File: config.mk
export PLATFORM = ihp-sg13g2
export DESIGN_NAME = ual_issue
export DESIGN_NICKNAME = d
export VERILOG_FILES = /design/src/rtl/ual_issue_pkg.sv /design/src/rtl/ual_regfile.sv /design/src/rtl/ual_issue.sv
export SDC_FILE = /design/constraint.sdc
export NUM_CORES = 2
export LEC_CHECK = 0
export ABC_CLOCK_PERIOD_IN_PS = 11300
export BUFFER_PORTS_ARGS = -buffer_cell sg13g2_buf_2
export CAP_MARGIN = 20
export CORE_MARGIN = 22
export CORE_UTILIZATION = 55
export CTS_CLUSTER_DIAMETER = 200
export CTS_CLUSTER_SIZE = 4
export DETAILED_ROUTE_END_ITERATION = 8
export PLACE_DENSITY = 0.79
export RECOVER_POWER = 25
export SYNTH_ARGS = -nofsm -noshare
export SYNTH_HDL_FRONTEND = slang
export SYNTH_SLANG_ARGS = --single-unit
File: constraint.sdc
create_clock -name clk -period 11.3 [get_ports clk]
set_input_delay 0 -clock clk [delete_from_list [all_inputs] [get_ports clk]]
set_output_delay 0 -clock clk [all_outputs]
set_load 0.05 [all_outputs]
File: src/rtl/ual_issue_pkg.sv
// Shared types and ALU op codes for the UAL issue/writeback slice.
package ual_issue_pkg;
    typedef logic [31:0] v32_t;
    typedef logic [7:0]  v8_t;

    localparam v8_t OP_ADD = 8'h01;
    localparam v8_t OP_SUB = 8'h02;
    localparam v8_t OP_AND = 8'h03;

    localparam int NREGS_DEF = 16;
    localparam int RA_W_DEF  = $clog2(NREGS_DEF);
    typedef logic [RA_W_DEF-1:0] ra_t;
endpackage

File: src/rtl/ual_regfile.sv
// NREGS x 32 register file: two combinational read ports, debug read, one write port, r0 reads zero.
module ual_regfile
    import ual_issue_pkg::*;
#(
    parameter int  NREGS = 16,
    localparam int RA_W  = $clog2(NREGS)
) (
    input  logic            clk,
    input  logic            rst,
    input  logic [RA_W-1:0] ra1,
    output v32_t            rd1,
    input  logic [RA_W-1:0] ra2,
    output v32_t            rd2,
    input  logic [RA_W-1:0] dbg_addr,
    output v32_t            dbg_data,
    input  logic            we,
    input  logic [RA_W-1:0] wa,
    input  v32_t            wd
);
    v32_t regs [NREGS];

    // regs[0] is never written, so it stays at its reset value of zero
    always_ff @(posedge clk or posedge rst) begin
        if (rst) begin
            for (int i = 0; i < NREGS; i++) regs[i] <= '0;
        end else if (we && wa != '0) begin
            regs[wa] <= wd;
        end
    end

    assign rd1      = (ra1 == '0)      ? '0 : regs[ra1];
    assign rd2      = (ra2 == '0)      ? '0 : regs[ra2];
    assign dbg_data = (dbg_addr == '0) ? '0 : regs[dbg_addr];
endmodule

File: src/rtl/ual_issue.sv
// Issue/writeback stage around a combinational ALU: EX register drives the ALU,
// WB register captures its result with backpressure; forwarding from the EX stage.
module ual_issue
    import ual_issue_pkg::*;
#(
    parameter int  NREGS = 16,
    localparam int RA_W  = $clog2(NREGS)
) (
    input  logic            clk,
    input  logic            rst,
    input  logic            in_valid,
    output logic            in_ready,
    input  v8_t             in_op,
    input  logic [RA_W-1:0] in_rd,
    input  logic [RA_W-1:0] in_rs1,
    input  logic [RA_W-1:0] in_rs2,
    input  logic            in_imm_en,
    input  v32_t            in_imm,
    output v32_t            alu_v1,
    output v32_t            alu_v2,
    output v8_t             alu_op,
    input  v32_t            alu_out,
    output logic            wb_valid,
    input  logic            wb_ready,
    output logic [RA_W-1:0] wb_rd,
    output v32_t            wb_data,
    input  logic [RA_W-1:0] dbg_addr,
    output v32_t            dbg_data,
    output v32_t            retired
);
    typedef struct packed {
        v8_t             op;
        logic [RA_W-1:0] rd;
        v32_t            v1;
        v32_t            v2;
    } ex_t;

    ex_t  ex_q;
    logic ex_valid;
    v32_t ret_cnt;
    v32_t rf_rd1, rf_rd2;
    v32_t src1, src2;
    logic adv, acc, ex_go;

    assign adv      = !wb_valid || wb_ready;
    assign in_ready = !ex_valid || adv;
    assign acc      = in_valid && in_ready;
    assign ex_go    = ex_valid && adv;

    ual_regfile #(.NREGS(NREGS)) u_rf (
        .clk      (clk),
        .rst      (rst),
        .ra1      (in_rs1),
        .rd1      (rf_rd1),
        .ra2      (in_rs2),
        .rd2      (rf_rd2),
        .dbg_addr (dbg_addr),
        .dbg_data (dbg_data),
        .we       (ex_go),
        .wa       (ex_q.rd),
        .wd       (alu_out)
    );

    // The EX instruction writes back on the same edge as the accept, so its
    // result must be taken from the ALU rather than the stale register.
    always_comb begin
        src1 = rf_rd1;
        if (in_rs1 != '0 && ex_valid && ex_q.rd == in_rs1) src1 = alu_out;
        src2 = rf_rd2;
        if (in_rs2 != '0 && ex_valid && ex_q.rd == in_rs2) src2 = alu_out;
        if (in_imm_en) src2 = in_imm;
    end

    always_ff @(posedge clk or posedge rst) begin
        if (rst) begin
            ex_valid <= 1'b0;
            ex_q     <= '0;
        end else if (acc) begin
            ex_valid <= 1'b1;
            ex_q     <= '{op: in_op, rd: in_rd, v1: src1, v2: src2};
        end else if (adv) begin
            ex_valid <= 1'b0;
        end
    end

    always_ff @(posedge clk or posedge rst) begin
        if (rst) begin
            wb_valid <= 1'b0;
            wb_rd    <= '0;
            wb_data  <= '0;
        end else if (ex_go) begin
            wb_valid <= 1'b1;
            wb_rd    <= ex_q.rd;
            wb_data  <= alu_out;
        end else if (wb_ready) begin
            wb_valid <= 1'b0;
        end
    end

    always_ff @(posedge clk or posedge rst) begin
        if (rst)                       ret_cnt <= '0;
        else if (wb_valid && wb_ready) ret_cnt <= ret_cnt + 32'd1;
    end

    assign alu_v1  = ex_q.v1;
    assign alu_v2  = ex_q.v2;
    assign alu_op  = ex_q.op;
    assign retired = ret_cnt;
endmodule

File: ihp-sg13g2_excerpts/config.mk
# Some lines of ihp-sg13g2/config.mk
# The design's config.mk overrides what is set with ?=.
export DONT_USE_CELLS += \
sg13g2_lgcp_1 \
sg13g2_sighold \
sg13g2_slgcp_1 \
sg13g2_dfrbp_2
export MIN_ROUTING_LAYER    ?= Metal2
export MAX_ROUTING_LAYER    ?= Metal5
File: ihp-sg13g2_excerpts/tech.lef
# Some lines of ihp-sg13g2/lef/sg13g2_tech.lef
LAYER Metal2
  TYPE ROUTING ;
  DIRECTION VERTICAL ;
  PITCH 0.48 ;
  WIDTH 0.20 ;
END Metal2
LAYER Metal3
  TYPE ROUTING ;
  DIRECTION HORIZONTAL ;
  PITCH 0.42 ;
  WIDTH 0.20 ;
END Metal3
LAYER Metal4
  TYPE ROUTING ;
  DIRECTION VERTICAL ;
  PITCH 0.48 ;
  WIDTH 0.20 ;
END Metal4
LAYER Metal5
  TYPE ROUTING ;
  DIRECTION HORIZONTAL ;
  PITCH 0.42 ;
  WIDTH 0.20 ;
END Metal5
# Some lines of ihp-sg13g2/lef/sg13g2_stdcell.lef
SITE CoreSite
  CLASS CORE ;
  SIZE 0.48 BY 3.78 ;
END CoreSite
File: ihp-sg13g2_excerpts/setRC.tcl
# Some lines of ihp-sg13g2/setRC.tcl
# kohm/um and pF/um, for estimates until the routed wires are extracted.
set_layer_rc -layer Metal2 -resistance 2.53519E-03 -capacitance 1.69121E-04
set_layer_rc -layer Metal3 -resistance 1.54329E-03 -capacitance 1.82832E-04
set_layer_rc -layer Metal4 -resistance 6.31424E-04 -capacitance 1.66454E-04
set_layer_rc -layer Metal5 -resistance 6.84051E-04 -capacitance 8.57431E-05
set_wire_rc -signal -resistance 2.07259E-03 -capacitance 1.73072E-04
set_wire_rc -clock -resistance 2.48603E-03 -capacitance 1.44812E-04
File: ihp-sg13g2_excerpts/cells.lib
/* Parts of the Liberty data used for synthesis and timing (excerpt, values as in the source).
   Cells: for some kinds of gate, the type with the most total area after synthesis. It also covers
   part of the worst setup path after layout. Some of that path's arcs have their delay table, with
   only the index points near the path's slews and loads. Where several tables fit an arc's edges,
   the slowest sets its delay; tables that set no delay on this path are left out. The other tables
   are samples, cut to their first index points. Other cells, attributes and tables are omitted. */
/* ihp-sg13g2/lib/sg13g2_stdcell_typ_1p20V_25C.lib */
library (sg13g2_stdcell_typ_1p20V_25C) {
  delay_model : table_lookup;
  capacitive_load_unit (1,pf);
  leakage_power_unit : "1pW";
  time_unit : "1ns";
  voltage_unit : "1V";
  input_threshold_pct_fall : 50;
  input_threshold_pct_rise : 50;
  nom_temperature : 25;
  nom_voltage : 1.2;
  output_threshold_pct_fall : 50;
  output_threshold_pct_rise : 50;
  slew_lower_threshold_pct_fall : 20;
  slew_lower_threshold_pct_rise : 20;
  slew_upper_threshold_pct_fall : 80;
  slew_upper_threshold_pct_rise : 80;
  operating_conditions (sg13g2_stdcell_typ_1p20V_25C) {
    process : 1;
    temperature : 25;
    voltage : 1.2;
  }
  power_lut_template (POWER_7x7ds1) {
    variable_1 : input_transition_time;
    variable_2 : total_output_net_capacitance;
  }
  lu_table_template (TIMING_DELAY_7x7ds1) {
    variable_1 : input_net_transition;
    variable_2 : total_output_net_capacitance;
  }
  power_lut_template (passive_POWER_7x1ds1) {
    variable_1 : input_transition_time;
  }
  cell (sg13g2_a21oi_1) {
    area : 9.072;
    cell_leakage_power : 114.477;
    pin (Y) {
      direction : "output";
      function : "!((A1*A2)+B1)";
      timing () {
        related_pin : "A1";
        timing_sense : negative_unate;
        timing_type : combinational;
        cell_fall (TIMING_DELAY_7x7ds1) {
          index_1 ("0.0186, 0.0966, 0.174, 0.3294");
          index_2 ("0.001, 0.0234");
          values ( \
            "0.0394872, 0.134277", \
            "0.0686326, 0.176287", \
            "0.0868663, 0.213236", \
            "0.112125, 0.271752" \
          );
        }
      }
      timing () {
        related_pin : "B1";
        timing_sense : negative_unate;
        timing_type : combinational;
        when : "(A1 * !A2)";
        cell_rise (TIMING_DELAY_7x7ds1) {
          index_1 ("0.0966, 0.174");
          index_2 ("0.001, 0.0234, 0.039");
          values ( \
            "0.0714742, 0.213119, 0.303945", \
            "0.0880628, 0.246723, 0.338496" \
          );
        }
      }
    }
    pin (A1) {
      direction : "input";
      capacitance : 0.00301392;
      rise_capacitance : 0.00298592;
      fall_capacitance : 0.00304192;
    }
    pin (A2) {
      direction : "input";
      capacitance : 0.00304949;
      rise_capacitance : 0.00309582;
      fall_capacitance : 0.00300316;
    }
    pin (B1) {
      direction : "input";
      capacitance : 0.00287829;
      rise_capacitance : 0.0029488;
      fall_capacitance : 0.00280779;
    }
  }
  cell (sg13g2_and2_1) {
    area : 9.072;
    pin (X) {
      direction : "output";
      function : "(A*B)";
      timing () {
        related_pin : "B";
        timing_sense : positive_unate;
        timing_type : combinational;
        cell_rise (TIMING_DELAY_7x7ds1) {
          index_1 ("0.0186, 0.0966, 0.174, 0.3294");
          index_2 ("0.039, 0.0648");
          values ( \
            "0.183297, 0.254913", \
            "0.21506, 0.286705", \
            "0.237393, 0.309169", \
            "0.270243, 0.341977" \
          );
        }
      }
    }
    pin (A) {
      direction : "input";
      capacitance : 0.00254256;
      rise_capacitance : 0.00254437;
      fall_capacitance : 0.00254074;
    }
    pin (B) {
      direction : "input";
      capacitance : 0.00253612;
      rise_capacitance : 0.0025895;
      fall_capacitance : 0.00248274;
    }
  }
  cell (sg13g2_buf_1) {
    area : 7.2576;
    cell_leakage_power : 110.317;
    pin (X) {
      direction : "output";
      function : "A";
      timing () {
        related_pin : "A";
        timing_sense : positive_unate;
        timing_type : combinational;
        cell_rise (TIMING_DELAY_7x7ds1) {
          index_1 ("0.174, 0.3294, 0.6408");
          index_2 ("0.0648, 0.108");
          values ( \
            "0.286279, 0.406452", \
            "0.317797, 0.437829", \
            "0.363637, 0.483223" \
          );
        }
        cell_fall (TIMING_DELAY_7x7ds1) {
          index_1 ("0.0966, 0.174, 0.3294, 0.6408");
          index_2 ("0.039, 0.0648");
          values ( \
            "0.177085, 0.234525", \
            "0.198522, 0.256115", \
            "0.229552, 0.287209", \
            "0.27227, 0.32979" \
          );
        }
      }
    }
    pin (A) {
      direction : "input";
      capacitance : 0.00226339;
      rise_capacitance : 0.00229273;
      fall_capacitance : 0.00223405;
    }
  }
  cell (sg13g2_dfrbpq_1) {
    area : 48.9888;
    cell_leakage_power : 510.516;
    pin (Q) {
      direction : "output";
      function : "IQ";
      timing () {
        related_pin : "CLK";
        timing_sense : non_unate;
        timing_type : rising_edge;
        cell_fall (TIMING_DELAY_7x7ds1) {
          index_1 ("0.0186, 0.0966");
          index_2 ("0.0234, 0.039");
          values ( \
            "0.209118, 0.243731", \
            "0.246853, 0.281603" \
          );
        }
      }
    }
    pin (CLK) {
      direction : "input";
      capacitance : 0.00276968;
      rise_capacitance : 0.00296935;
      fall_capacitance : 0.00253673;
      internal_power () {
        rise_power (passive_POWER_7x1ds1) {
          index_1 ("0.0186, 0.0966, 0.174");
          values ( \
            "0.0110468, 0.0106605, 0.0106869" \
          );
        }
      }
    }
    pin (D) {
      direction : "input";
      capacitance : 0.00141962;
      rise_capacitance : 0.00140953;
      fall_capacitance : 0.00142972;
    }
    pin (RESET_B) {
      direction : "input";
      capacitance : 0.00508666;
      rise_capacitance : 0.00509659;
      fall_capacitance : 0.00507838;
    }
    ff (IQ,IQN) {
      clear : "RESET_B'";
      clocked_on : "CLK";
      next_state : "D";
    }
  }
  cell (sg13g2_mux2_1) {
    area : 18.144;
    cell_leakage_power : 246.339;
    pin (X) {
      direction : "output";
      function : "(!S*A0)+(S*A1)";
      internal_power () {
        related_pin : "S";
        rise_power (POWER_7x7ds1) {
          index_1 ("0.0186, 0.0966, 0.174");
          index_2 ("0.001, 0.0234");
          values ( \
            "0.00907677, 0.00945737", \
            "0.00898543, 0.00934673", \
            "0.00895423, 0.00924473" \
          );
        }
      }
    }
    pin (A0) {
      direction : "input";
      capacitance : 0.00278055;
      rise_capacitance : 0.00282301;
      fall_capacitance : 0.00273808;
    }
    pin (A1) {
      direction : "input";
      capacitance : 0.00288461;
      rise_capacitance : 0.0029269;
      fall_capacitance : 0.00284232;
    }
    pin (S) {
      direction : "input";
      capacitance : 0.00505031;
      rise_capacitance : 0.00509659;
      fall_capacitance : 0.00500403;
    }
  }
  cell (sg13g2_nand3b_1) {
    area : 12.7008;
    pin (Y) {
      direction : "output";
      function : "!(!A_N*B*C)";
      timing () {
        related_pin : "C";
        timing_sense : negative_unate;
        timing_type : combinational;
        cell_rise (TIMING_DELAY_7x7ds1) {
          index_1 ("0.0966, 0.174");
          index_2 ("0.0234, 0.039, 0.0648");
          values ( \
            "0.139847, 0.18431, 0.256023", \
            "0.175476, 0.224255, 0.298282" \
          );
        }
      }
    }
    pin (A_N) {
      direction : "input";
      capacitance : 0.00222256;
      rise_capacitance : 0.00225252;
      fall_capacitance : 0.00219259;
    }
    pin (B) {
      direction : "input";
      capacitance : 0.00297309;
      rise_capacitance : 0.00307879;
      fall_capacitance : 0.00286738;
    }
    pin (C) {
      direction : "input";
      capacitance : 0.00298984;
      rise_capacitance : 0.00311115;
      fall_capacitance : 0.00286853;
    }
  }
  cell (sg13g2_o21ai_1) {
    area : 9.072;
    cell_leakage_power : 126.64;
    pin (Y) {
      direction : "output";
      function : "!((A1+A2)*B1)";
    }
    pin (A1) {
      direction : "input";
      capacitance : 0.00337155;
      rise_capacitance : 0.00346418;
      fall_capacitance : 0.00327892;
    }
    pin (A2) {
      direction : "input";
      capacitance : 0.0033406;
      rise_capacitance : 0.00352754;
      fall_capacitance : 0.00315366;
    }
    pin (B1) {
      direction : "input";
      capacitance : 0.00320963;
      rise_capacitance : 0.00329962;
      fall_capacitance : 0.00311964;
    }
  }
}
; Word-level counts from Yosys, hierarchy flattened
; Index checks and enable logic that the tools add are counted.
[word_totals]
regBits = 658
latchBits = 0
ramBits = 0
rom_bits = 0
in_bits = 93
output_inout_bits = 174
wordCells = 80
n_memories = 0
[op_classes]
addsub = 1
mul = 0
div = 0
n_lt_le_gt_ge = 5
eq_ne = 2
n_shift = 0
muxes = 22
bitwise_logic = 4
reduce_logical = 21
[op_table]
columns = op, count
row1 = $bwmux 512, 1
row2 = $mux 32, 13
row3 = $bmux 32 s4, 3
row4 = $demux 32 s4, 1
row5 = $add 32x1->32 const B, 1
row6 = $ge 5x5->1 const B, 4
row7 = $not 4->5, 4
row8 = $logic_not 4->1, 3
row9 = $reduce_bool 4->1, 3
row10 = $logic_and 1x1->1, 9
row11 = $eq 4x4->1, 2
row12 = $lt 5x1->1 const B, 1
row13 = $mux 1, 4
row14 = $reduce_bool 2->1, 2
row15 = $logic_not 1->1, 2
row16 = $logic_or 1x1->1, 2

; Longest topological paths before layout
[logic_depth]
ltp_word = 7
ltp_mapped = 10
ltp_nobuf = 5

; By module
; From an unflattened synthesis, not the netlist that was laid out.
[hier_totals]
hier_cells = 2862
area_unflattened_um2 = 69031.1
[by_module_without_submodules]
columns = mod, instances, cells_per_inst, area_per_inst_um2, seq_area_each_um2
row1 = ual_regfile, 1, 2145, 56242.6, 23514.6
row2 = ual_issue, 1, 717, 12788.5, 7152.4

; Worst setup path before layout
; Ideal clock, no wire load.
[synth_timing]
path_type = reg2reg
from = register wb_valid
to = register ret_cnt[19], in the netlist retired[19]
setup_ns = 0.130
t_arrival_ns = 1.421
t_required_ns = 11.170
path_slack_ns = 9.749
path_stages_with_launch = 9
n_path_buf = 3
synth_period_minus_slack_ns = 1.551
cell_sequence = dfrbpq_1 > buf_16 > nand4_1 > nor3_2 > buf_8 > and4_1 > buf_8 > and4_1 > xor2_1
[synth_between]
elab_chain_len = 1
[synth_rtl]
columns = element, line
row1 = "start, declared", ual_issue.sv:23  ; output logic wb_valid,
row2 = "start signal, assigned", ual_issue.sv:88  ; wb_valid <= 1'b0;
row3 = "start signal, assigned", ual_issue.sv:92  ; wb_valid <= 1'b1;
row4 = "start signal, assigned", ual_issue.sv:96  ; wb_valid <= 1'b0;
row5 = $logic_and 1x1->1, ual_issue.sv:102  ; else if (wb_valid && wb_ready) ret_cnt <= ret_cnt + 32'd1;
row6 = "end signal, assigned", ual_issue.sv:102
row7 = "end, declared", ual_issue.sv:40  ; v32_t ret_cnt;
; Every way passes these cells.
; A chain may end at the register's enable or synchronous reset.

; Worst setup path after layout
[layout_timing]
from = register ex_valid
to = register ex_q (netlist bit alu_v2[25])
[layout_between]
elab_chain_len = 4
elab_cells_between_ends = 7
cone_classes = 2 x mux / 5 x reduce/logical
[layout_rtl]
columns = element, line
row1 = "start, declared", ual_issue.sv:39  ; logic ex_valid;
row2 = "start signal, assigned", ual_issue.sv:76  ; ex_valid <= 1'b0;
row3 = "start signal, assigned", ual_issue.sv:79  ; ex_valid <= 1'b1;
row4 = "start signal, assigned", ual_issue.sv:82  ; ex_valid <= 1'b0;
row5 = $logic_and 1x1->1 (2 in a row), ual_issue.sv:70  ; if (in_rs2 != '0 && ex_valid && ex_q.rd == in_rs2) src2 = alu_out;
row6 = $mux 32, ual_issue.sv:70
row7 = $mux 32, ual_issue.sv:71  ; if (in_imm_en) src2 = in_imm;
row8 = "end signal, assigned", ual_issue.sv:80  ; ex_q <= '{op: in_op, rd: in_rd, v1: src1, v2: src2};
row9 = "end, declared", ual_issue.sv:38  ; ex_t ex_q;
; Several ways; a longest one is shown, not always the timed one.

; Use of the excerpt's cells after synthesis
[synth_cell_usage]
columns = lib_cell, count, area_um2
row1 = dfrbpq_1, 626, 30667.0
row2 = mux2_1, 654, 11866.2
row3 = buf_1, 239, 1734.6
row4 = a21oi_1, 159, 1442.4
row5 = o21ai_1, 127, 1152.1
row6 = nand3b_1, 33, 419.1
row7 = and2_1, 14, 127.0
row8 = other types (24), 988, 18687.1
row9 = total, 2840, 66095.5

; Cell delays on the worst setup path of the routed design
; Loads are pin plus wire capacitance. Wire resistance can move a delay away from a plain table lookup.
[layout_launch]
path_type = reg2reg
launch_clk_at_ns = 0.4004
[layout_path_arcs]
columns = lib_cell, arc, edges, input_wire_delay_ns, in_slew_ns, fanout, output_load_pF, cell_delay_ns
row1 = dfrbpq_1, CLK to Q, rise to fall, 0.0000, 0.0196, 6, 0.0381, 0.2418
row2 = nand3b_1, C to Y, fall to rise, 0.0006, 0.1219, 4, 0.0274, 0.1632
row3 = and2_1, B to X, rise to rise, 0.0002, 0.1380, 7, 0.0555, 0.2723
row4 = buf_1, A to X, rise to rise, 0.0013, 0.2308, 8, 0.0781, 0.3316
row5 = nand2b_1, B to Y, rise to fall, 0.0033, 0.3215, 5, 0.0516, 0.3776
row6 = buf_1, A to X, fall to fall, 0.0006, 0.3243, 7, 0.0627, 0.2799
row7 = buf_1, A to X, fall to fall, 0.0010, 0.1994, 7, 0.0483, 0.2232
row8 = a21oi_1, B1 to Y, fall to rise, 0.0018, 0.1554, 1, 0.0069, 0.1250
row9 = a21oi_1, A1 to Y, rise to fall, 0.0001, 0.1007, 1, 0.0074, 0.1007
row10 = dlygate4sd3_1, A to X, fall to fall, 0.0001, 0.0723, 1, 0.0056, 0.4048
[layout_path_end]
t_arrival_ns = 2.9295
t_required_ns = 11.5820
path_slack_ns = 8.6525

==> results.sh <==
export IMPL_port_buffer_count=266
export IMPL_worstPathArrival_ns=2.93
export IMPL_outcome="finished, violations left"
export IMPL_postCtsSetupBuffers=0
export IMPL_cts_root_buf="buf_16"
export IMPL_drt_first_pass_iters=5
export IMPL_place_congestion=0.551
export IMPL_drtIter0Drc=2773
export IMPL_cap_viol_max_count=0
export IMPL_die_area_sq_um=153000
export IMPL_grt_pass1_vias=28850
export IMPL_taps=0
export IMPL_design_area_sq_um=78800
export IMPL_path_class="flop to flop"
export IMPL_placed_area_sq_um=68100
export IMPL_cts_max_level=5
export IMPL_clk_pin_slew_ns=0.02
export IMPL_die_h_um=391
export IMPL_antenna_found_initial=0
export IMPL_coreArea_sq_um=119000
export IMPL_r2r_start="ex_valid$_DFFE_PP0P_"
export IMPL_grt_max_degree=17
export IMPL_critPathLaunchType="flop"
export IMPL_ys_flop_type="dfrbpq_1"
export IMPL_max_stage_delay_ns=0.40
export IMPL_wl_per_cell_um=49.8
export IMPL_timing_final_crit_share=0.234
export IMPL_drive_gt1_frac=0.0965
export IMPL_whs_endpoint="alu_v2[16]$_DFFE_PP0P_"
export IMPL_worst_path_most_repeated_cell="buf_1"
export IMPL_synth_common_cells="mux2_1 (654), dfrbpq_1 (626), mux4_1 (291)"
export IMPL_fin_crit_ns=2.65
export IMPL_synthDistinctLibCells=31
export IMPL_fp_dieW_um=391
export IMPL_grt_overflow=0
export IMPL_metal2Wirelength_mm=83.9
export IMPL_end_kind="flop"
export IMPL_reg2reg_depth=9
export IMPL_synth_area_top_cells="dfrbpq_1 (46%), mux2_1 (18%), mux4_1 (17%), buf_1 (2.6%), a21oi_1 (2.2%)"
export IMPL_rows=91
export IMPL_clk_path_buf_depth=4
export IMPL_gr_usage_all_layers=0.144
export IMPL_wl_mm=173
export IMPL_setup_tns_ns=0
export IMPL_finalHoldViolCount=0
export IMPL_crit_fanout=8
export IMPL_clock_skew_ns=0.00840
export IMPL_syn_inst=2840
export IMPL_cp_slowest_cell="dlygate4sd3_1"
export IMPL_power_mw=10.6
export IMPL_num_antenna_cells=0
export IMPL_ys_seq_area_frac=0.464
export IMPL_violations="max-fanout violations"
export IMPL_final_antenna_net_count=0
export IMPL_path_buf_inv=4
export IMPL_fillers=4920
export IMPL_cts_made_buffers=206
export IMPL_synth_top_cell_area_share=0.464
export IMPL_ctsResizeCount=0
export IMPL_start_util=0.554
export IMPL_min_delay_start="in_imm_en"
export IMPL_vias_per_cell=8.30
export IMPL_critical_path_top_delay_family="buffers and inverters"
export IMPL_peakVddDrop_mv=2.07
export IMPL_worstMarginPinSlew_ns=0.753
export IMPL_rrSetupSlack_ns=8.65
export IMPL_post_synth_top_count_cell="mux2_1"
export IMPL_whs_ns=0.0403
export IMPL_wl_metal3_mm=76.0
export IMPL_cp_required_ns=11.58
export IMPL_power_density_nw_per_um2=135
export IMPL_syn_area_sq_um=66100
export IMPL_relSlewSlack=0.700
export IMPL_cts_tree="done"
export IMPL_p_leak_nw=3310
export IMPL_grt_setup_unrepaired="no"
export IMPL_worst_hold_path_type="input port to flop"
export IMPL_synth_avg_cell_area_sq_um=23.3
export IMPL_yosysTopAreaCell="dfrbpq_1"
export IMPL_syn_to_final_growth_pct=19.2
export IMPL_worstPathCellList="nand3b_1 -> and2_1 -> buf_1 -> nand2b_1 -> buf_1 -> buf_1 -> a21oi_1 -> a21oi_1 -> dlygate4sd3_1"
export IMPL_ys_seq_elements=626
export IMPL_whs_path_depth=4
export IMPL_dp_hpwl_mm=123
export IMPL_fmax_mhz=378
export IMPL_dr_wl_metal4_mm=13.2
export IMPL_grt_pass1_wl_mm=251
export IMPL_io_pins=267
export IMPL_vias=28881
export IMPL_slew_violations=0
export IMPL_drc_errors=0
export IMPL_cts_sinks=626
export IMPL_insertion_delay_ns=0.40
export IMPL_setup_viol=0
export IMPL_ys_warn_count=1
export IMPL_nets=3572
export IMPL_drv_fanout=1
export IMPL_holdBufCountCts=88
export IMPL_synth_nets=2933
export IMPL_r2r_end="alu_v2[25]$_DFFE_PP0P_"
[cell families after synthesis]
logic type	after synthesis	share of synthesized area
multiplexers	945	0.347
flip-flops	626	0.464
buffers and inverters	430	0.0611
AO/OA/AOI/OAI	417	0.0662
AND/OR/NAND/NOR	384	0.0531
XOR/XNOR	38	0.00835
[worst min-delay path: stages]
cell and delay, ns:
buf_2 0.18, nand3b_1 0.10, o21ai_1 0.04, a21oi_1 0.04
[how the worst max path moves through the flow]
stage                     cells past startpoint  slack (ns)                      to                 start
after global placement                       11        8.51  alu_v1[30]$_DFFE_PP0P_             in_rs1[0]
after global routing                          9        8.47  alu_v2[25]$_DFFE_PP0P_  ex_valid$_DFFE_PP0P_
final                                         9        8.65  alu_v2[25]$_DFFE_PP0P_  ex_valid$_DFFE_PP0P_
after floorplan                               1        0.59   alu_op[0]$_DFFE_PP0P_                   rst
after detailed placement                     13        8.41   alu_v1[0]$_DFFE_PP0P_             in_rs1[0]
after CTS                                     8        8.69   alu_v1[9]$_DFFE_PP0P_  ex_q[66]$_DFFE_PP0P_
[power breakdown]
| group | switching, mW | internal [mW] |
|---|---|---|
| registers | 0.677 | 4.25 |
| clock network | 0.968 | 2.68 |
| logic | 0.931 | 1.14 |
| total | 2.58 | 8.07 |
[per-layer routing]
| metal | track usage | part of all wire |
|---|---|---|
| Metal3 | 0.225 | 0.44 |
| Metal2 | 0.351 | 0.48 |
| Metal5 | 0.0000222 | 0.0015 |
| Metal4 | 0.0127 | 0.076 |
[state kept, by name (all words and copies together) (netlist names)]
register   flops
u_rf.regs    480
alu_v1        32
alu_v2        32
retired       32
wb_data       32
alu_op         8
ex_q           4
wb_rd          4
ex_valid       1
wb_valid       1
[layout by cell type, fill, tap and decap left out, types with 7 or more instances in the layout]
cell type / count
o21ai_1: 127
xor2_1: 12
nor3_1: 92
a221oi_1: 97
mux4_1: 291
xnor2_1: 26
dfrbpq_1: 626
buf_1: 641
and2_1: 14
buf_2: 125
dlygate4sd3_1: 88
nor2_1: 69
inv_1: 7
nand2_1: 30
a21oi_1: 159
nand3_1: 15
nand4_1: 10
a22oi_1: 33
mux2_1: 654
nor2b_1: 100
nand3b_1: 33
buf_16: 209
[area by class of cell]
cell class / instances / area [sq um] / area share
clock inverter: 1 / 7.26 / 0.0000921
inverter: 7 / 38.1 / 0.000484
timing repair buffer: 854 / 7220 / 0.0917
clock buffer: 209 / 9480 / 0.120
sequential: 626 / 30700 / 0.389
multi-input combinational: 1784 / 31400 / 0.398
[through the flow]
step | worst slack, ns | util | cells
CTS | 8.69 | 0.663 | 3481
floorplan | 0.592 | - | 2840
detailed placement | 8.41 | 0.572 | 3183
finish | 8.65 | 0.661 | 3481
global route | 8.47 | 0.661 | 3481
global placement | 8.51 | 0.572 | 3183
No activity file was read; power rests on OpenSTA's default activity.
